The PDK used here is ASAP7 with modified .lib files: the timing, capacitance and power values were changed, while the .lef, .gds and wire RC files are unchanged. All results below are for the modified .lib, and differ from what the original PDK gives.

[src/rtl/fetch_unit.sv]
// Instruction fetch stage: owns the PC, issues reads to imemory and buffers
// returned words in an in-order queue presented to decode over valid/ready.
module fetch_unit #(
   parameter logic [31:0] RESET_PC    = 32'h0000_0000,
   parameter int unsigned MEM_DEPTH   = 1024,
   parameter int unsigned QUEUE_DEPTH = 4
) (
   input  logic        clk,
   input  logic        rst,
   output logic [31:0] imem_addr,
   output logic        imem_read_en,
   input  logic [31:0] imem_data,
   input  logic        redirect_valid,
   input  logic [31:0] redirect_pc,
   output logic        out_valid,
   input  logic        out_ready,
   output logic [31:0] out_pc,
   output logic [31:0] out_insn,
   output logic        out_fault
);

   localparam int unsigned PTR_W = $clog2(QUEUE_DEPTH);
   localparam int unsigned CNT_W = $clog2(QUEUE_DEPTH + 1);
   localparam logic [31:0] PC_LIMIT = 32'(MEM_DEPTH - 3);
   localparam logic [31:0] NOP_INSN = 32'h0000_0013;

   localparam logic [0:0] ST_RUN  = 1'b0;
   localparam logic [0:0] ST_HALT = 1'b1;

   logic [0:0]       state_q, state_d;
   logic [31:0]      pc_q, pc_d;
   logic [PTR_W-1:0] rd_ptr_q, rd_ptr_d;
   logic [PTR_W-1:0] wr_ptr_q, wr_ptr_d;
   logic [CNT_W-1:0] count_q, count_d;

   logic [31:0] q_pc_q    [QUEUE_DEPTH];
   logic [31:0] q_insn_q  [QUEUE_DEPTH];
   logic        q_fault_q [QUEUE_DEPTH];

   logic        pop;
   logic        space;
   logic        fault;
   logic        push;
   logic [31:0] push_insn;
   logic        push_fault;

   assign pop   = (count_q != '0) && out_ready;
   assign space = (count_q < CNT_W'(QUEUE_DEPTH)) || pop;
   assign fault = (pc_q[1:0] != 2'b00) || pc_q[31] || (pc_q >= PC_LIMIT);

   // Redirect outranks fetch; reset only needs to mask the read strobe here.
   always_comb begin
      state_d      = state_q;
      pc_d         = pc_q;
      rd_ptr_d     = rd_ptr_q;
      wr_ptr_d     = wr_ptr_q;
      count_d      = count_q;
      push         = 1'b0;
      push_insn    = imem_data;
      push_fault   = 1'b0;
      imem_read_en = 1'b0;

      if (redirect_valid) begin
         rd_ptr_d = '0;
         wr_ptr_d = '0;
         count_d  = '0;
         pc_d     = redirect_pc;
         state_d  = ST_RUN;
      end else begin
         if (pop) begin
            rd_ptr_d = rd_ptr_q + PTR_W'(1);
         end
         if ((state_q == ST_RUN) && space) begin
            push = 1'b1;
            if (!fault) begin
               imem_read_en = 1'b1;
               pc_d         = pc_q + 32'd4;
            end else begin
               push_insn  = NOP_INSN;
               push_fault = 1'b1;
               state_d    = ST_HALT;
            end
         end
         if (push) begin
            wr_ptr_d = wr_ptr_q + PTR_W'(1);
         end
         case ({push, pop})
            2'b10:   count_d = count_q + CNT_W'(1);
            2'b01:   count_d = count_q - CNT_W'(1);
            default: count_d = count_q;
         endcase
      end

      if (rst) begin
         imem_read_en = 1'b0;
      end
   end

   always_ff @(posedge clk) begin
      if (rst) begin
         state_q  <= ST_RUN;
         pc_q     <= RESET_PC;
         rd_ptr_q <= '0;
         wr_ptr_q <= '0;
         count_q  <= '0;
      end else begin
         state_q  <= state_d;
         pc_q     <= pc_d;
         rd_ptr_q <= rd_ptr_d;
         wr_ptr_q <= wr_ptr_d;
         count_q  <= count_d;
      end
   end

   // Queue storage needs no reset: entries are only visible while counted.
   always_ff @(posedge clk) begin
      if (!rst && push) begin
         q_pc_q[wr_ptr_q]    <= pc_q;
         q_insn_q[wr_ptr_q]  <= push_insn;
         q_fault_q[wr_ptr_q] <= push_fault;
      end
   end

   assign imem_addr = pc_q;
   assign out_valid = (count_q != '0);
   assign out_pc    = out_valid ? q_pc_q[rd_ptr_q]   : 32'h0;
   assign out_insn  = out_valid ? q_insn_q[rd_ptr_q] : 32'h0;
   assign out_fault = out_valid ? q_fault_q[rd_ptr_q] : 1'b0;

endmodule

[config.mk]
export PLATFORM = asap7
export DESIGN_NAME = fetch_unit
export DESIGN_NICKNAME = d
export VERILOG_FILES = /design/src/rtl/fetch_unit.sv
export SDC_FILE = /design/constraint.sdc
export NUM_CORES = 1
export LEC_CHECK = 0
export BUFFER_PORTS_ARGS = -buffer_cell BUFx2_ASAP7_75t_R
export CAP_MARGIN = 40
export CORE_MARGIN = 0.5
export CORE_UTILIZATION = 45
export CORNER = TC
export CTS_CLUSTER_DIAMETER = 10
export DETAILED_ROUTE_END_ITERATION = 16
export GPL_TIMING_DRIVEN = 0
export PLACE_DENSITY = 0.65
export SETUP_SLACK_MARGIN = 50.0
export SLEW_MARGIN = 20
export SYNTH_ARGS = -nofsm -noshare
export SYNTH_HDL_FRONTEND = slang
export SYNTH_SLANG_ARGS = --single-unit
export TC_NLDM_LIB_FILES = /design/modified/asap7sc7p5t_AO_RVT_TT_nldm_211120.lib /design/modified/asap7sc7p5t_INVBUF_RVT_TT_nldm_220122.lib /design/modified/asap7sc7p5t_OA_RVT_TT_nldm_211120.lib /design/modified/asap7sc7p5t_SIMPLE_RVT_TT_nldm_211120.lib /design/modified/asap7sc7p5t_SEQ_RVT_TT_nldm_220123.lib
[constraint.sdc]
# times in ps, capacitances in fF
create_clock -name clk -period 430 [get_ports clk]
set_clock_uncertainty 5 [all_clocks]
set_input_delay 86 -clock clk [delete_from_list [all_inputs] [get_ports clk]]
set_output_delay 86 -clock clk [all_outputs]
set_load 1 [all_outputs]
[asap7_excerpts/config.mk]
# From asap7/config.mk (excerpt)
# The design's config.mk overrides what is set with ?=.
export DONT_USE_CELLS          = *x1p*_ASAP7* *xp*_ASAP7*
export DONT_USE_CELLS          += SDF* ICG*
export MIN_ROUTING_LAYER       ?= M2
export MIN_CLK_ROUTING_LAYER   ?= M4
export MAX_ROUTING_LAYER       ?= M7
[asap7_excerpts/tech.lef]
# From asap7/lef/asap7_tech_1x_201209.lef (excerpt)
LAYER M2
  TYPE ROUTING ;
  DIRECTION HORIZONTAL ;
  WIDTH 0.018 ;
  PITCH 0.045 0.036 ;
END M2
LAYER M3
  TYPE ROUTING ;
  DIRECTION VERTICAL ;
  PITCH 0.036 ;
  WIDTH 0.018 ;
END M3
LAYER M4
  TYPE ROUTING ;
  DIRECTION HORIZONTAL ;
  PITCH 0.048 ;
  WIDTH 0.024 ;
END M4
LAYER M5
  TYPE ROUTING ;
  DIRECTION VERTICAL ;
  PITCH 0.048 ;
  WIDTH 0.024 ;
END M5
LAYER M6
  TYPE ROUTING ;
  DIRECTION HORIZONTAL ;
  PITCH 0.064 ;
  WIDTH 0.032 ;
END M6
LAYER M7
  TYPE ROUTING ;
  DIRECTION VERTICAL ;
  PITCH 0.064 ;
  WIDTH 0.032 ;
  TYPE ROUTING ;
  DIRECTION VERTICAL ;
END M7
# From asap7/lef/asap7sc7p5t_28_R_1x_220121a.lef (excerpt)
SITE asap7sc7p5t
  CLASS CORE ;
  SIZE 0.054 BY 0.270 ;
END asap7sc7p5t
[asap7_excerpts/setRC.tcl]
# From asap7/setRC.tcl (excerpt)
# kohm/um and fF/um, for estimates until the routed wires are extracted.
set_layer_rc -layer M2 -resistance 4.62311E-02 -capacitance 1.84542E-01
set_layer_rc -layer M3 -resistance 3.63251E-02 -capacitance 1.53955E-01
set_layer_rc -layer M4 -resistance 2.03083E-02 -capacitance 1.89434E-01
set_layer_rc -layer M5 -resistance 1.93005E-02 -capacitance 1.71593E-01
set_layer_rc -layer M6 -resistance 1.18619E-02 -capacitance 1.76146E-01
set_layer_rc -layer M7 -resistance 1.25311E-02 -capacitance 1.47030E-01
set_wire_rc -signal -resistance 3.23151E-02 -capacitance 1.73323E-01
set_wire_rc -clock -resistance 5.13971E-02 -capacitance 1.44549E-01
[asap7_excerpts/modified/cells.lib]
/* modified .lib: these are not the original PDK's values */
/* An excerpt, not the whole library; the values are the modified ones that the flow read. It holds,
   for a selection of cell families, the type with the most total area after synthesis (run 1). Some
   cells of the worst setup path after synthesis (run 1) are included. Delay tables are given for
   some arcs of that path, cut to the rows and columns near its slews and loads. Further tables are
   examples, with their first few index points only. All files have the units and conditions of the
   first. Other cells, attributes and tables are omitted. */
/* /design/modified/asap7sc7p5t_AO_RVT_TT_nldm_211120.lib (modified) */
library (asap7sc7p5t_AO_RVT_TT_nldm_211120) {
  delay_model : table_lookup;
  capacitive_load_unit (1,ff);
  leakage_power_unit : "1pW";
  time_unit : "1ps";
  voltage_unit : "1V";
  nom_voltage : 0.7;
  lu_table_template (delay_template_7x7_x1) {
    variable_1 : input_net_transition;
    variable_2 : total_output_net_capacitance;
  }
  cell (AO21x2_ASAP7_75t_R) {
    area : 0.10206;
    leakage_power () {
      value : 197.259;
    }
    pin (Y) {
      direction : output;
      function : "(A1 * A2) + (B)";
      timing () {
        related_pin : "A1";
        timing_sense : positive_unate;
        timing_type : combinational;
        cell_rise (delay_template_7x7_x1) {
          index_1 ("5, 10");
          index_2 ("1.44, 2.88");
          values ( \
            "18.2558, 21.5496", \
            "19.2871, 22.5752" \
          );
        }
      }
    }
    pin (A1) {
      direction : input;
      capacitance : 0.706551;
    }
    pin (A2) {
      direction : input;
      capacitance : 0.726186;
    }
    pin (B) {
      direction : input;
      capacitance : 0.727006;
    }
  }
}
/* /design/modified/asap7sc7p5t_INVBUF_RVT_TT_nldm_220122.lib (modified) */
library (asap7sc7p5t_INVBUF_RVT_TT_nldm_211120) {
  lu_table_template (delay_template_7x7_x1) {
    variable_1 : input_net_transition;
    variable_2 : total_output_net_capacitance;
  }
  cell (BUFx2_ASAP7_75t_R) {
    area : 0.0729;
    leakage_power () {
      value : 121.419;
    }
    pin (Y) {
      direction : output;
      function : "A";
      timing () {
        related_pin : "A";
        timing_sense : positive_unate;
        timing_type : combinational;
        cell_rise (delay_template_7x7_x1) {
          index_1 ("5, 10");
          index_2 ("5.76, 11.52");
          values ( \
            "21.4986, 30.8755", \
            "22.9885, 32.3096" \
          );
        }
      }
    }
    pin (A) {
      direction : input;
      capacitance : 0.78539;
    }
  }
  cell (INVx1_ASAP7_75t_R) {
    area : 0.04374;
    leakage_power () {
      value : 63.9485;
    }
    pin (Y) {
      direction : output;
      function : "!A";
      timing () {
        related_pin : "A";
        timing_sense : negative_unate;
        timing_type : combinational;
        cell_rise (delay_template_7x7_x1) {
          index_1 ("5, 10, 20");
          index_2 ("0.72, 1.44");
          values ( \
            "5.87108, 8.36506", \
            "7.39446, 9.87351", \
            "9.85422, 12.9783" \
          );
        }
      }
    }
    pin (A) {
      direction : input;
      capacitance : 0.68812;
    }
  }
}
/* /design/modified/asap7sc7p5t_OA_RVT_TT_nldm_211120.lib (modified) */
library (asap7sc7p5t_OA_RVT_TT_nldm_211120) {
  lu_table_template (delay_template_7x7_x1) {
    variable_1 : input_net_transition;
    variable_2 : total_output_net_capacitance;
  }
  power_lut_template (power_template_7x7_x1) {
    variable_1 : input_transition_time;
    variable_2 : total_output_net_capacitance;
  }
  cell (OA21x2_ASAP7_75t_R) {
    area : 0.10206;
    leakage_power () {
      value : 147.592;
    }
    pin (Y) {
      direction : output;
      function : "(A1 * B) + (A2 * B)";
      timing () {
        related_pin : "A2";
        timing_sense : positive_unate;
        timing_type : combinational;
        cell_rise (delay_template_7x7_x1) {
          index_1 ("5, 10, 20");
          index_2 ("1.44, 2.88, 5.76");
          values ( \
            "15.9812, 18.8458, 23.8089", \
            "17.1279, 19.9935, 24.9543", \
            "19.5636, 22.4553, 27.4113" \
          );
        }
      }
      internal_power () {
        related_pin : "B";
        when : "(!A1 * A2)";
        rise_power (power_template_7x7_x1) {
          index_1 ("5, 10, 20");
          index_2 ("1.44, 2.88, 5.76");
          values ( \
            "0.139022, 0.14574, 0.152556", \
            "0.136058, 0.142574, 0.149564", \
            "0.132709, 0.135725, 0.143317" \
          );
        }
      }
    }
    pin (A1) {
      direction : input;
      capacitance : 0.538043;
    }
    pin (A2) {
      direction : input;
      capacitance : 0.567344;
    }
    pin (B) {
      direction : input;
      capacitance : 0.555474;
    }
  }
}
/* /design/modified/asap7sc7p5t_SIMPLE_RVT_TT_nldm_211120.lib (modified) */
library (asap7sc7p5t_SIMPLE_RVT_TT_nldm_211120) {
  lu_table_template (delay_template_7x7_x1) {
    variable_1 : input_net_transition;
    variable_2 : total_output_net_capacitance;
  }
  power_lut_template (power_template_7x7_x1) {
    variable_1 : input_transition_time;
    variable_2 : total_output_net_capacitance;
  }
  cell (AND2x2_ASAP7_75t_R) {
    area : 0.08748;
    pin (Y) {
      direction : output;
      function : "(A * B)";
      timing () {
        related_pin : "B";
        timing_sense : positive_unate;
        timing_type : combinational;
        cell_rise (delay_template_7x7_x1) {
          index_1 ("20, 40");
          index_2 ("1.44, 2.88");
          values ( \
            "23.1265, 26.5621", \
            "28.0182, 31.5378" \
          );
        }
      }
    }
    pin (A) {
      direction : input;
      capacitance : 0.575158;
    }
    pin (B) {
      direction : input;
      capacitance : 0.626323;
    }
  }
  cell (AND3x1_ASAP7_75t_R) {
    area : 0.08748;
    leakage_power () {
      value : 155.17;
    }
    pin (Y) {
      direction : output;
      function : "(A * B * C)";
      timing () {
        related_pin : "A";
        timing_sense : positive_unate;
        timing_type : combinational;
        cell_rise (delay_template_7x7_x1) {
          index_1 ("10, 20, 40");
          index_2 ("2.88, 5.76, 11.52");
          values ( \
            "32.0861, 43.4534, 65.3928", \
            "34.7923, 46.1364, 68.1094", \
            "39.6561, 51.0203, 72.9573" \
          );
        }
      }
      timing () {
        related_pin : "C";
        timing_sense : positive_unate;
        timing_type : combinational;
        cell_rise (delay_template_7x7_x1) {
          index_1 ("20, 40");
          index_2 ("1.44, 2.88, 5.76");
          values ( \
            "28.5776, 34.7652, 46.1009", \
            "31.4513, 37.7319, 49.1224" \
          );
        }
      }
    }
    pin (A) {
      direction : input;
      capacitance : 0.701808;
    }
    pin (B) {
      direction : input;
      capacitance : 0.658088;
    }
    pin (C) {
      direction : input;
      capacitance : 0.657225;
    }
  }
  cell (NAND2x1_ASAP7_75t_R) {
    area : 0.08748;
    leakage_power () {
      value : 97.622;
    }
    pin (Y) {
      direction : output;
      function : "(!A) + (!B)";
      timing () {
        related_pin : "A";
        timing_sense : negative_unate;
        timing_type : combinational;
        cell_rise (delay_template_7x7_x1) {
          index_1 ("5, 10, 20");
          index_2 ("0.72, 1.44");
          values ( \
            "9.6507, 12.4074", \
            "11.246, 14.0932", \
            "14.6482, 17.4417" \
          );
        }
      }
      internal_power () {
        related_pin : "B";
        rise_power (power_template_7x7_x1) {
          index_1 ("5, 10");
          index_2 ("0.72, 1.44, 2.88");
          values ( \
            "0.195834, 0.203624, 0.209934", \
            "0.18813, 0.194233, 0.201293" \
          );
        }
      }
    }
    pin (A) {
      direction : input;
      capacitance : 1.00999;
    }
    pin (B) {
      direction : input;
      capacitance : 1.01014;
    }
  }
  cell (NOR2x1_ASAP7_75t_R) {
    area : 0.08748;
    leakage_power () {
      value : 104.22;
    }
    pin (Y) {
      direction : output;
      function : "(!A * !B)";
      timing () {
        related_pin : "A";
        timing_sense : negative_unate;
        timing_type : combinational;
        cell_rise (delay_template_7x7_x1) {
          index_1 ("5, 10, 20");
          index_2 ("0.72, 1.44");
          values ( \
            "7.59685, 9.89336", \
            "8.8276, 11.1422", \
            "10.7817, 13.3573" \
          );
        }
      }
    }
    pin (A) {
      direction : input;
      capacitance : 1.16158;
    }
    pin (B) {
      direction : input;
      capacitance : 1.17993;
    }
  }
  cell (OR4x1_ASAP7_75t_R) {
    area : 0.10206;
    leakage_power () {
      value : 79.9442;
    }
    pin (Y) {
      direction : output;
      function : "(A) + (B) + (C) + (D)";
      timing () {
        related_pin : "A";
        timing_sense : positive_unate;
        timing_type : combinational;
        cell_rise (delay_template_7x7_x1) {
          index_1 ("5, 10, 20");
          index_2 ("0.72, 1.44");
          values ( \
            "7.01818, 8.61234", \
            "7.89953, 9.48615", \
            "9.41528, 11.0028" \
          );
        }
      }
    }
    pin (A) {
      direction : input;
      capacitance : 0.620022;
    }
    pin (B) {
      direction : input;
      capacitance : 0.573929;
    }
    pin (C) {
      direction : input;
      capacitance : 0.569688;
    }
    pin (D) {
      direction : input;
      capacitance : 0.589921;
    }
  }
  cell (XNOR2x2_ASAP7_75t_R) {
    area : 0.16038;
    leakage_power () {
      value : 290.941;
    }
    pin (Y) {
      direction : output;
      function : "(A * B) + (!A * !B)";
      timing () {
        related_pin : "A";
        timing_sense : positive_unate;
        timing_type : combinational;
        when : "B";
        cell_rise (delay_template_7x7_x1) {
          index_1 ("5, 10");
          index_2 ("1.44, 2.88");
          values ( \
            "22.1207, 25.8538", \
            "23.287, 27.0197" \
          );
        }
      }
    }
    pin (A) {
      direction : input;
      capacitance : 0.992108;
    }
    pin (B) {
      direction : input;
      capacitance : 0.959155;
    }
  }
}
/* /design/modified/asap7sc7p5t_SEQ_RVT_TT_nldm_220123.lib (modified) */
library (asap7sc7p5t_SEQ_RVT_TT_nldm_220123) {
  lu_table_template (delay_template_7x7) {
    variable_1 : input_net_transition;
    variable_2 : total_output_net_capacitance;
  }
  power_lut_template (passive_power_template_7x1) {
    variable_1 : input_transition_time;
  }
  cell (DFFHQNx1_ASAP7_75t_R) {
    area : 0.2916;
    leakage_power () {
      value : 206.763;
    }
    pin (QN) {
      direction : output;
      function : "IQN";
      timing () {
        related_pin : "CLK";
        timing_sense : non_unate;
        timing_type : rising_edge;
        cell_rise (delay_template_7x7) {
          index_1 ("5, 10");
          index_2 ("0.72, 1.44, 2.88");
          values ( \
            "44.5413, 49.1706, 56.7102", \
            "46.1807, 50.8152, 58.3564" \
          );
        }
      }
    }
    pin (CLK) {
      direction : input;
      capacitance : 0.526957;
      internal_power () {
        when : "(!D * !QN)";
        fall_power (passive_power_template_7x1) {
          index_1 ("5, 10, 20");
          values ( \
            "0.447593, 0.444916, 0.440315" \
          );
        }
      }
    }
    pin (D) {
      direction : input;
      capacitance : 0.620292;
    }
    ff (IQN,IQNN) {
      clocked_on : "CLK";
      next_state : "!D";
    }
  }
}
Results with the modified .lib:
Cells and area after synthesis (run 1), for the excerpt's cell types:

Cells by type
* DFFHQNx1: number 302, area 88.063 um2
* NAND2x1: number 288, area 25.194 um2
* OA21x2: number 212, area 21.637 um2
* BUFx2: number 109, area 7.946 um2
* AO21x2: number 74, area 7.552 um2
* INVx1: number 172, area 7.523 um2
* NOR2x1: number 67, area 5.861 um2
* AND3x1: number 66, area 5.774 um2
* AND2x2: number 34, area 2.974 um2
* XNOR2x2: number 5, area 0.802 um2
* OR4x1: number 7, area 0.714 um2
* other types (23): number 276, area 32.601 um2
* total: number 1612, area 206.642 um2

Worst setup path after synthesis (run 1), arc by arc:

No wires, ideal clock.

* path kind: input port to output port
* arrival at the input port: 86.0 ps

Arc by arc
* OA21x2: pins A2 -> Y, transitions rise -> rise, slew at the input 0.0 ps, fanout 1, load capacitance 0.79 fF, arc delay 13.5 ps
* BUFx2: pins A -> Y, transitions rise -> rise, slew at the input 8.6 ps, fanout 8, load capacitance 5.99 fF, arc delay 23.0 ps
* AND3x1: pins A -> Y, transitions rise -> rise, slew at the input 24.2 ps, fanout 4, load capacitance 3.10 fF, arc delay 36.7 ps
* AND3x1: pins C -> Y, transitions rise -> rise, slew at the input 31.5 ps, fanout 6, load capacitance 3.47 fF, arc delay 38.8 ps
* AND2x2: pins B -> Y, transitions rise -> rise, slew at the input 34.7 ps, fanout 1, load capacitance 1.00 fF, arc delay 25.7 ps

* arrival: 223.6 ps
* data required time: 339.0 ps
* slack: 115.4 ps

Results with the modified .lib:
==> impl_metrics.ini, run 1 <==
[status]
outcome = completed

[routing]
vias = 15200
vias_per_cell = 7.66
m4WireLength_um = 468
first_pass_iters = 6
drt_iter0_drc = 375
wl_per_cell_um = 2.61
drt-m2-wl_um = 2100
wirelength_um = 5180
ant_nets = 0
wl_m3_um = 2500
drcViolationCount = 0

[place]
place_inst = 1936
place_congestion = 0.591
numPortBuffers = 166
hpwl_um = 3570

[cts]
cts_tree = built
clk_pin_slew_ps = 22
cts_max_level = 1
cts_root_buffer = BUFx8
cts_hold_buf = 0
worst_skew_pair.late_latency_ps = 79
cts_sinks = 302
cts_buffer_depth = 3
numCtsBuffers = 16

[logic_synthesis]
yosysWarnings = 1
syn_area_um2 = 207
synth-seq-area-share = 0.426
synth_cell_type_count = 34
syn_nets = 1680
synth_cells = 1612
postSynthAreaPerCell_um2 = 0.128
synthFlopType = DFFHQNx1
postSynthRegisterBits = 302
synthArstFlopShare = 0

[sta]
finalSetupViolCount = 0
timing.final.crit_period_ps = 381
fmax_ghz = 2.63
hold_violations = 0
worst_pin_slew_ps = 85.9
max_slew_margin = 0.732
tns_ps = 0
final.period_utilization = 0.885
maxSlewViolCount = 0
rsz0062_at_grt = yes

[critical_path]
worstPathRequired_ps = 339
path_max_fanout = 3
r2r_end = q_insn_q[3][6]
regToRegStartpoint = imem_addr[10]
worstSetupEndpointType = output port
critPathArrivalTime_ps = 290
reg2regPathDepth = 8
start_kind = flop
reg2reg_slack_ps = 115
path_class = flop to output port

[power_and_ir_drop]
p_sw_frac = 0.317
pwr-share-clk = 0.305
power.internal_mw = 1.50
switchingPower_uw = 695
pwr-share-comb = 0.252
p_per_area_nw_per_um2 = 9390
max-vdd-ir-drop_v = 0.00635
seqPwrFrac = 0.443
leakagePower_nw = 220

[run]
maxCapViolations = 0

[cells_and_area]
fill_cells = 2417
layout.nets = 1885
antennaDiodeCount = 0
area_delta_synth_final_pct = 13.0
drive_above_1_share = 0.458
final_cells = 1985

[floorplan]
die_h_um = 22.4
initial_core_util = 0.453
die_area_um2 = 503
coreArea_um2 = 456
io_pins = 167
die_w_um = 22.4
rows = 79

[global_routing]
overflow = 0
m4_usage = 0.0230
m3_usage = 0.244
grt_pass1_vias = 13600
track_usage = 0.120
grt_pass1_wl_um = 7610
use_m2 = 0.296
busiest_layer = M2
grt_max_degree = 30

[hold_path]
hold_path_end = imem_addr[10]
hold_depth = 2
hp-class = primary input to flop
hp-start = rst
==> cells by family (layout without fill, tap and decap cells) <==
| logic type | count (synthesis) | after routing | share of synthesized area |
|---|---|---|---|
| AOI/OAI and AO/OA | 504 | 504 | 0.259 |
| xor gates and xnor gates | 7 | 7 | 0.00543 |
| buffers and inverters | 297 | 512 | 0.0889 |
| DFF | 302 | 302 | 0.426 |
| and+or+nand+nor | 502 | 502 | 0.221 |
==> stage by stage <==
stage                     setup WS, ps  hold slack, ps  power [mW]  utilization  cell area [um2]
after CTS                         48.7            13.8        2.19        0.510              233
after detailed placement          55.6            43.1        1.53        0.490              223
after global routing              44.1            14.7        2.25        0.512              233
after global placement            56.1            42.1        1.53        0.490              223
after floorplan                    115            40.7        1.44            -              207
final                             49.3            14.7        2.19        0.512              233
==> state kept, by name (all words and copies together) (netlist names), named ones only <==
signal and count:
rd_ptr_q 2, q_insn_q 128, state_q 1, imem_addr 32, q_pc_q 128, wr_ptr_q 2
q_fault_q 4, count_q 3
==> layout make-up <==
class / count / area [um2] / share of cell area
Clock inverter: 9 / 1.85 / 0.00793
Timing Repair Buffer: 187 / 14.0 / 0.0598
Multi-Input combinational cell: 1013 / 101 / 0.430
Sequential cell: 302 / 88.2 / 0.378
Tap cell: 158 / 4.61 / 0.0197
Buffer: 125 / 11.6 / 0.0498
Inverter: 172 / 7.52 / 0.0322
Clock buffer: 19 / 5.25 / 0.0225
==> how the worst max path moves through the flow <==
stage / depth (start not counted) / endpoint / start / slack [ps]
after floorplan: 5 / imem_read_en / out_ready / 115
after global placement: 7 / imem_read_en / out_ready / 56
after detailed placement: 7 / imem_read_en / out_ready / 56
after CTS: 5 / imem_read_en / imem_addr[10] / 49
after global routing: 5 / imem_read_en / imem_addr[10] / 44
final: 5 / imem_read_en / imem_addr[10] / 49
==> critical path, cell delays in order (launching register included) <==
cell	delay, ps
DFFHQNx1	60
AND4x1	41
AND5x2	42
AND3x4	32
AND2x4	19
BUFx3	13
==> synthesized netlist by cell type (all sizes together) (2+ instances only) <==
cell      n  area, um2
AND2     45       4.58
AND3     67       5.88
AND4     10       1.08
AND5      4      0.816
AO21    122       11.8
AO22      2      0.262
AO32     16       1.87
AOI21     4      0.467
BUF     125       10.8
DFFHQN  302       88.1
INV     172       7.52
NAND2   288       25.2
NAND3     4      0.642
NOR2     67       5.86
OA21    212       21.6
OA211   141       16.4
OAI21     4      0.467
OR2       3      0.262
OR3       7      0.612
OR4       7      0.714
XNOR2     5      0.802
XOR2      2      0.321
==> power groups by stage <==
stage                     clock network [mW]  registers [mW]  logic (mW)
after floorplan                            0           0.985       0.453
after detailed placement                   0           0.995       0.538
final                                  0.669           0.970       0.553
after global routing                   0.693           0.978       0.579
after global placement                     0           0.995       0.535
after CTS                              0.672           0.973       0.550
==> metal layers <==
layer | share of wire | up-vias
M1 | - | 5764
M2 | 0.41 | 8411
M3 | 0.48 | 920
M4 | 0.090 | 112
M5 | 0.020 | 0
M6 | 0 | 0
M7 | 0 | -
==> placed cells by master (no fill, tap or decap), types with 3 or more instances in the layout <==
master    instances
BUFx6f            6
NAND2x1         288
AND2x2           33
OA21x2          212
AO32x1           16
AND4x2            4
OR4x1             7
OA211x2         141
AND4x1            6
XNOR2x2           5
DFFHQNx2          7
AOI21x1           4
OAI21x1           4
BUFx3            42
DFFHQNx1        295
NOR2x1           67
AND3x1           64
AO21x1           48
NAND3x1           4
OR3x1             7
AO21x2           74
BUFx12f           8
BUFx2           251
INVx1           174
BUFx16f          14
BUFx4f            3
BUFx8             4
AND2x4           12
OR2x2             3
==> timing repair <==
action / in CTS / in global routing
gates resized for setup: 29 / 22
setup buffers: 17 / 4
pin swaps: 5 / 2
endpoints found under the setup margin: 67 / 66
(Power assumes the default switching activity.)
==> inputs of run 2 (changes only) <==
--- a/config.mk
+++ b/config.mk
@@ -5,6 +5,7 @@
 export SDC_FILE = /design/constraint.sdc
 export NUM_CORES = 1
 export LEC_CHECK = 0
+export ABC_AREA = 1
 export BUFFER_PORTS_ARGS = -buffer_cell BUFx2_ASAP7_75t_R
 export CAP_MARGIN = 40
 export CORE_MARGIN = 0.5
Results with the modified .lib:
==> run 2 against run 1 <==
Routed wire length fell by 6.4%; sequential power up 2%; area after synthesis grew 0.24%; register-to-register slack gained 47 ps; die area up 0.22%; critical endpoint is now out_pc[28]; sequential cell count is the same; clock power rose by 4.0%.
==> impl_metrics.ini, run 2 <==
[logic_synthesis]
synth.area.top_cells = DFFHQNx1 43%, AO21x1 11%, OAI21x1 9.7%, OA21x2 7.9%, NAND2x1 7.6%
synth_top_cell_by_area = DFFHQNx1
synth_common_cells = 302 x DFFHQNx1, 267 x AO21x1, 179 x NAND2x1
synth_cell_type_count = 23
syn_area_um2 = 207
synth_top_area_frac = 0.425
synthFlopType = DFFHQNx1
yosysWarnings = 1
postSynthAreaPerCell_um2 = 0.133
yosysMostFrequentCell = DFFHQNx1
synth-seq-area-share = 0.425
synthArstFlopShare = 0
synth_cells = 1561
syn_nets = 1629
postSynthRegisterBits = 302

[routing]
m4WireLength_um = 381
drt-m2-wl_um = 2010
wirelength_um = 4850
vias_per_cell = 7.56
maxUsedRoutingLayer = M5
wl_m3_um = 2360
drcViolationCount = 0
drt_iter0_drc = 238
first_pass_iters = 4
vias = 14500
wl_per_cell_um = 2.52
ant_nets = 0

[global_routing]
overflow = 0
track_usage = 0.113
grt_pass1_wl_um = 7210
grt_max_degree = 31
grt_pass1_vias = 13300

[cells_and_area]
drive_above_1_share = 0.372
antennaDiodeCount = 0
stdcell_area_um2 = 235
final_common_cell = DFFHQNx1
area_delta_synth_final_pct = 13.7
layout.nets = 1825
mostFrequentLayoutCells = 300 x DFFHQNx1, 267 x AO21x1, 204 x BUFx2

[place]
hpwl_um = 3450
numPortBuffers = 166
place_congestion = 0.575
place_ws_ps = 107
place_area_um2 = 224

[sta]
tns_ps = 0
worst_pin_slew_ps = 116
maxSlewViolCount = 0
worst_slack_ps = 47.0
max_slew_margin = 0.638
fmax_ghz = 2.61
final.period_utilization = 0.891
timing.final.crit_period_ps = 383
rsz0062_at_grt = yes
hold_violations = 0
finalSetupViolCount = 0

[critical_path]
cp_top_family = buffers and inverters
cp_slowest_cell = DFFHQNx2
critPathArrivalTime_ps = 292
worstSetupEndpointType = output port
reg2reg_slack_ps = 162
crit_path_max_incr_delay_ps = 68
path_class = flop to output port
worstPathRequired_ps = 339
path_cells = INVx2, BUFx6f, BUFx4, AO21x1, AO21x1, AOI21x1, BUFx2
path_max_fanout = 6
critPathMostFrequentCell = AO21x1
crit_buf_inv = 4
start_kind = flop

[power_and_ir_drop]
seqPwrFrac = 0.434
max-vdd-ir-drop_v = 0.00632
pwr-share-comb = 0.261
switchingPower_uw = 748
p_per_area_nw_per_um2 = 9690
leakagePower_nw = 208
pwr-share-clk = 0.305
p_sw_frac = 0.328
power_mw = 2.28
power.internal_mw = 1.53

[cts]
cts_buffer_depth = 3
cts_max_level = 1
cts_root_buffer = BUFx8
cts_sinks = 302
cts_tree = built
numCtsBuffers = 17
worst_skew_pair.late_latency_ps = 77
clk_pin_slew_ps = 25

[floorplan]
io_pins = 167
die_w_um = 22.5
coreArea_um2 = 456
rows = 79
die_h_um = 22.5
initial_core_util = 0.454
die_area_um2 = 504

[hold_path]
hp-class = primary input to flop

[run]
maxCapViolations = 0

[status]
outcome = completed
==> run 2: final cells by class <==
| type | instances | area (um2) |
|---|---|---|
| plain buffers | 123 | 14.7 |
| clock buffers | 21 | 5.48 |
| clock inverters | 8 | 2.39 |
| fillers | 2398 | 221 |
| inverters | 68 | 3.08 |
| multi-input cells | 1068 | 104 |
| flip-flops and latches | 302 | 88.1 |
| well taps | 158 | 4.61 |
| repair buffers | 177 | 13.3 |
==> run 2: what timing repair did <==
item	in CTS	in global routing
hold buffers	0	0
gates cloned	1	6
pin swaps	0	5
setup buffers	1	3
setup endpoints to repair	65	65
resized for setup	64	41
==> run 2: logic make-up (layout without fill, tap and decap cells) <==
kind of cell | Yosys count | count (layout) | synth area share
compound gates | 687 | 687 | 0.338
xor+xnor | 4 | 4 | 0.00310
buf+inv | 191 | 397 | 0.0740
flops | 302 | 302 | 0.425
simple gates | 377 | 377 | 0.160
==> run 2: through the flow <==
stage / utilization / std cells / hold WS [ps]
after floorplan: - / 1561 / 41.1
after global placement: 0.491 / 1885 / 42.0
after detailed placement: 0.491 / 1885 / 42.7
after CTS: 0.511 / 1916 / 16.9
after global routing: 0.516 / 1925 / 11.5
final: 0.516 / 1925 / 14.8
==> run 2: final timing paths <==
path                                         to  cells past startpoint          start
worst min register to register     q_fault_q[0]                      1   q_fault_q[0]
worst max-delay path                 out_pc[28]                      7           flop
worst max register to register    q_pc_q[0][27]                      9        state_q
worst min-delay path            q_insn_q[1][26]                      3  imem_data[26]
==> run 2: power groups by stage <==
stage,Sequential (mW),Clock (mW),Combinational [mW]
finish,0.990,0.696,0.596
global route,0.999,0.722,0.624
CTS,0.992,0.699,0.594
detailed placement,1.01,0,0.588
global placement,1.01,0,0.583
floorplan,1.00,0,0.506
==> run 2: layer usage <==
layer | up-vias | GRT usage
M7 | - | 0
M6 | 0 | 0
M5 | 0 | 0.0145
M4 | 111 | 0.0199
M3 | 753 | 0.234
M2 | 8072 | 0.280
M1 | 5608 | -
==> run 2: worst register-to-register path, stage delays in order (launching register included) <==
cell and delay [ps]:
DFFHQNx1 61, INVx2 11, AO21x1 24, BUFx6f 19, OR3x1 26, OR3x1 23, BUFx12f 20, BUFx12f 30
NAND2x1 18, OA21x2 18
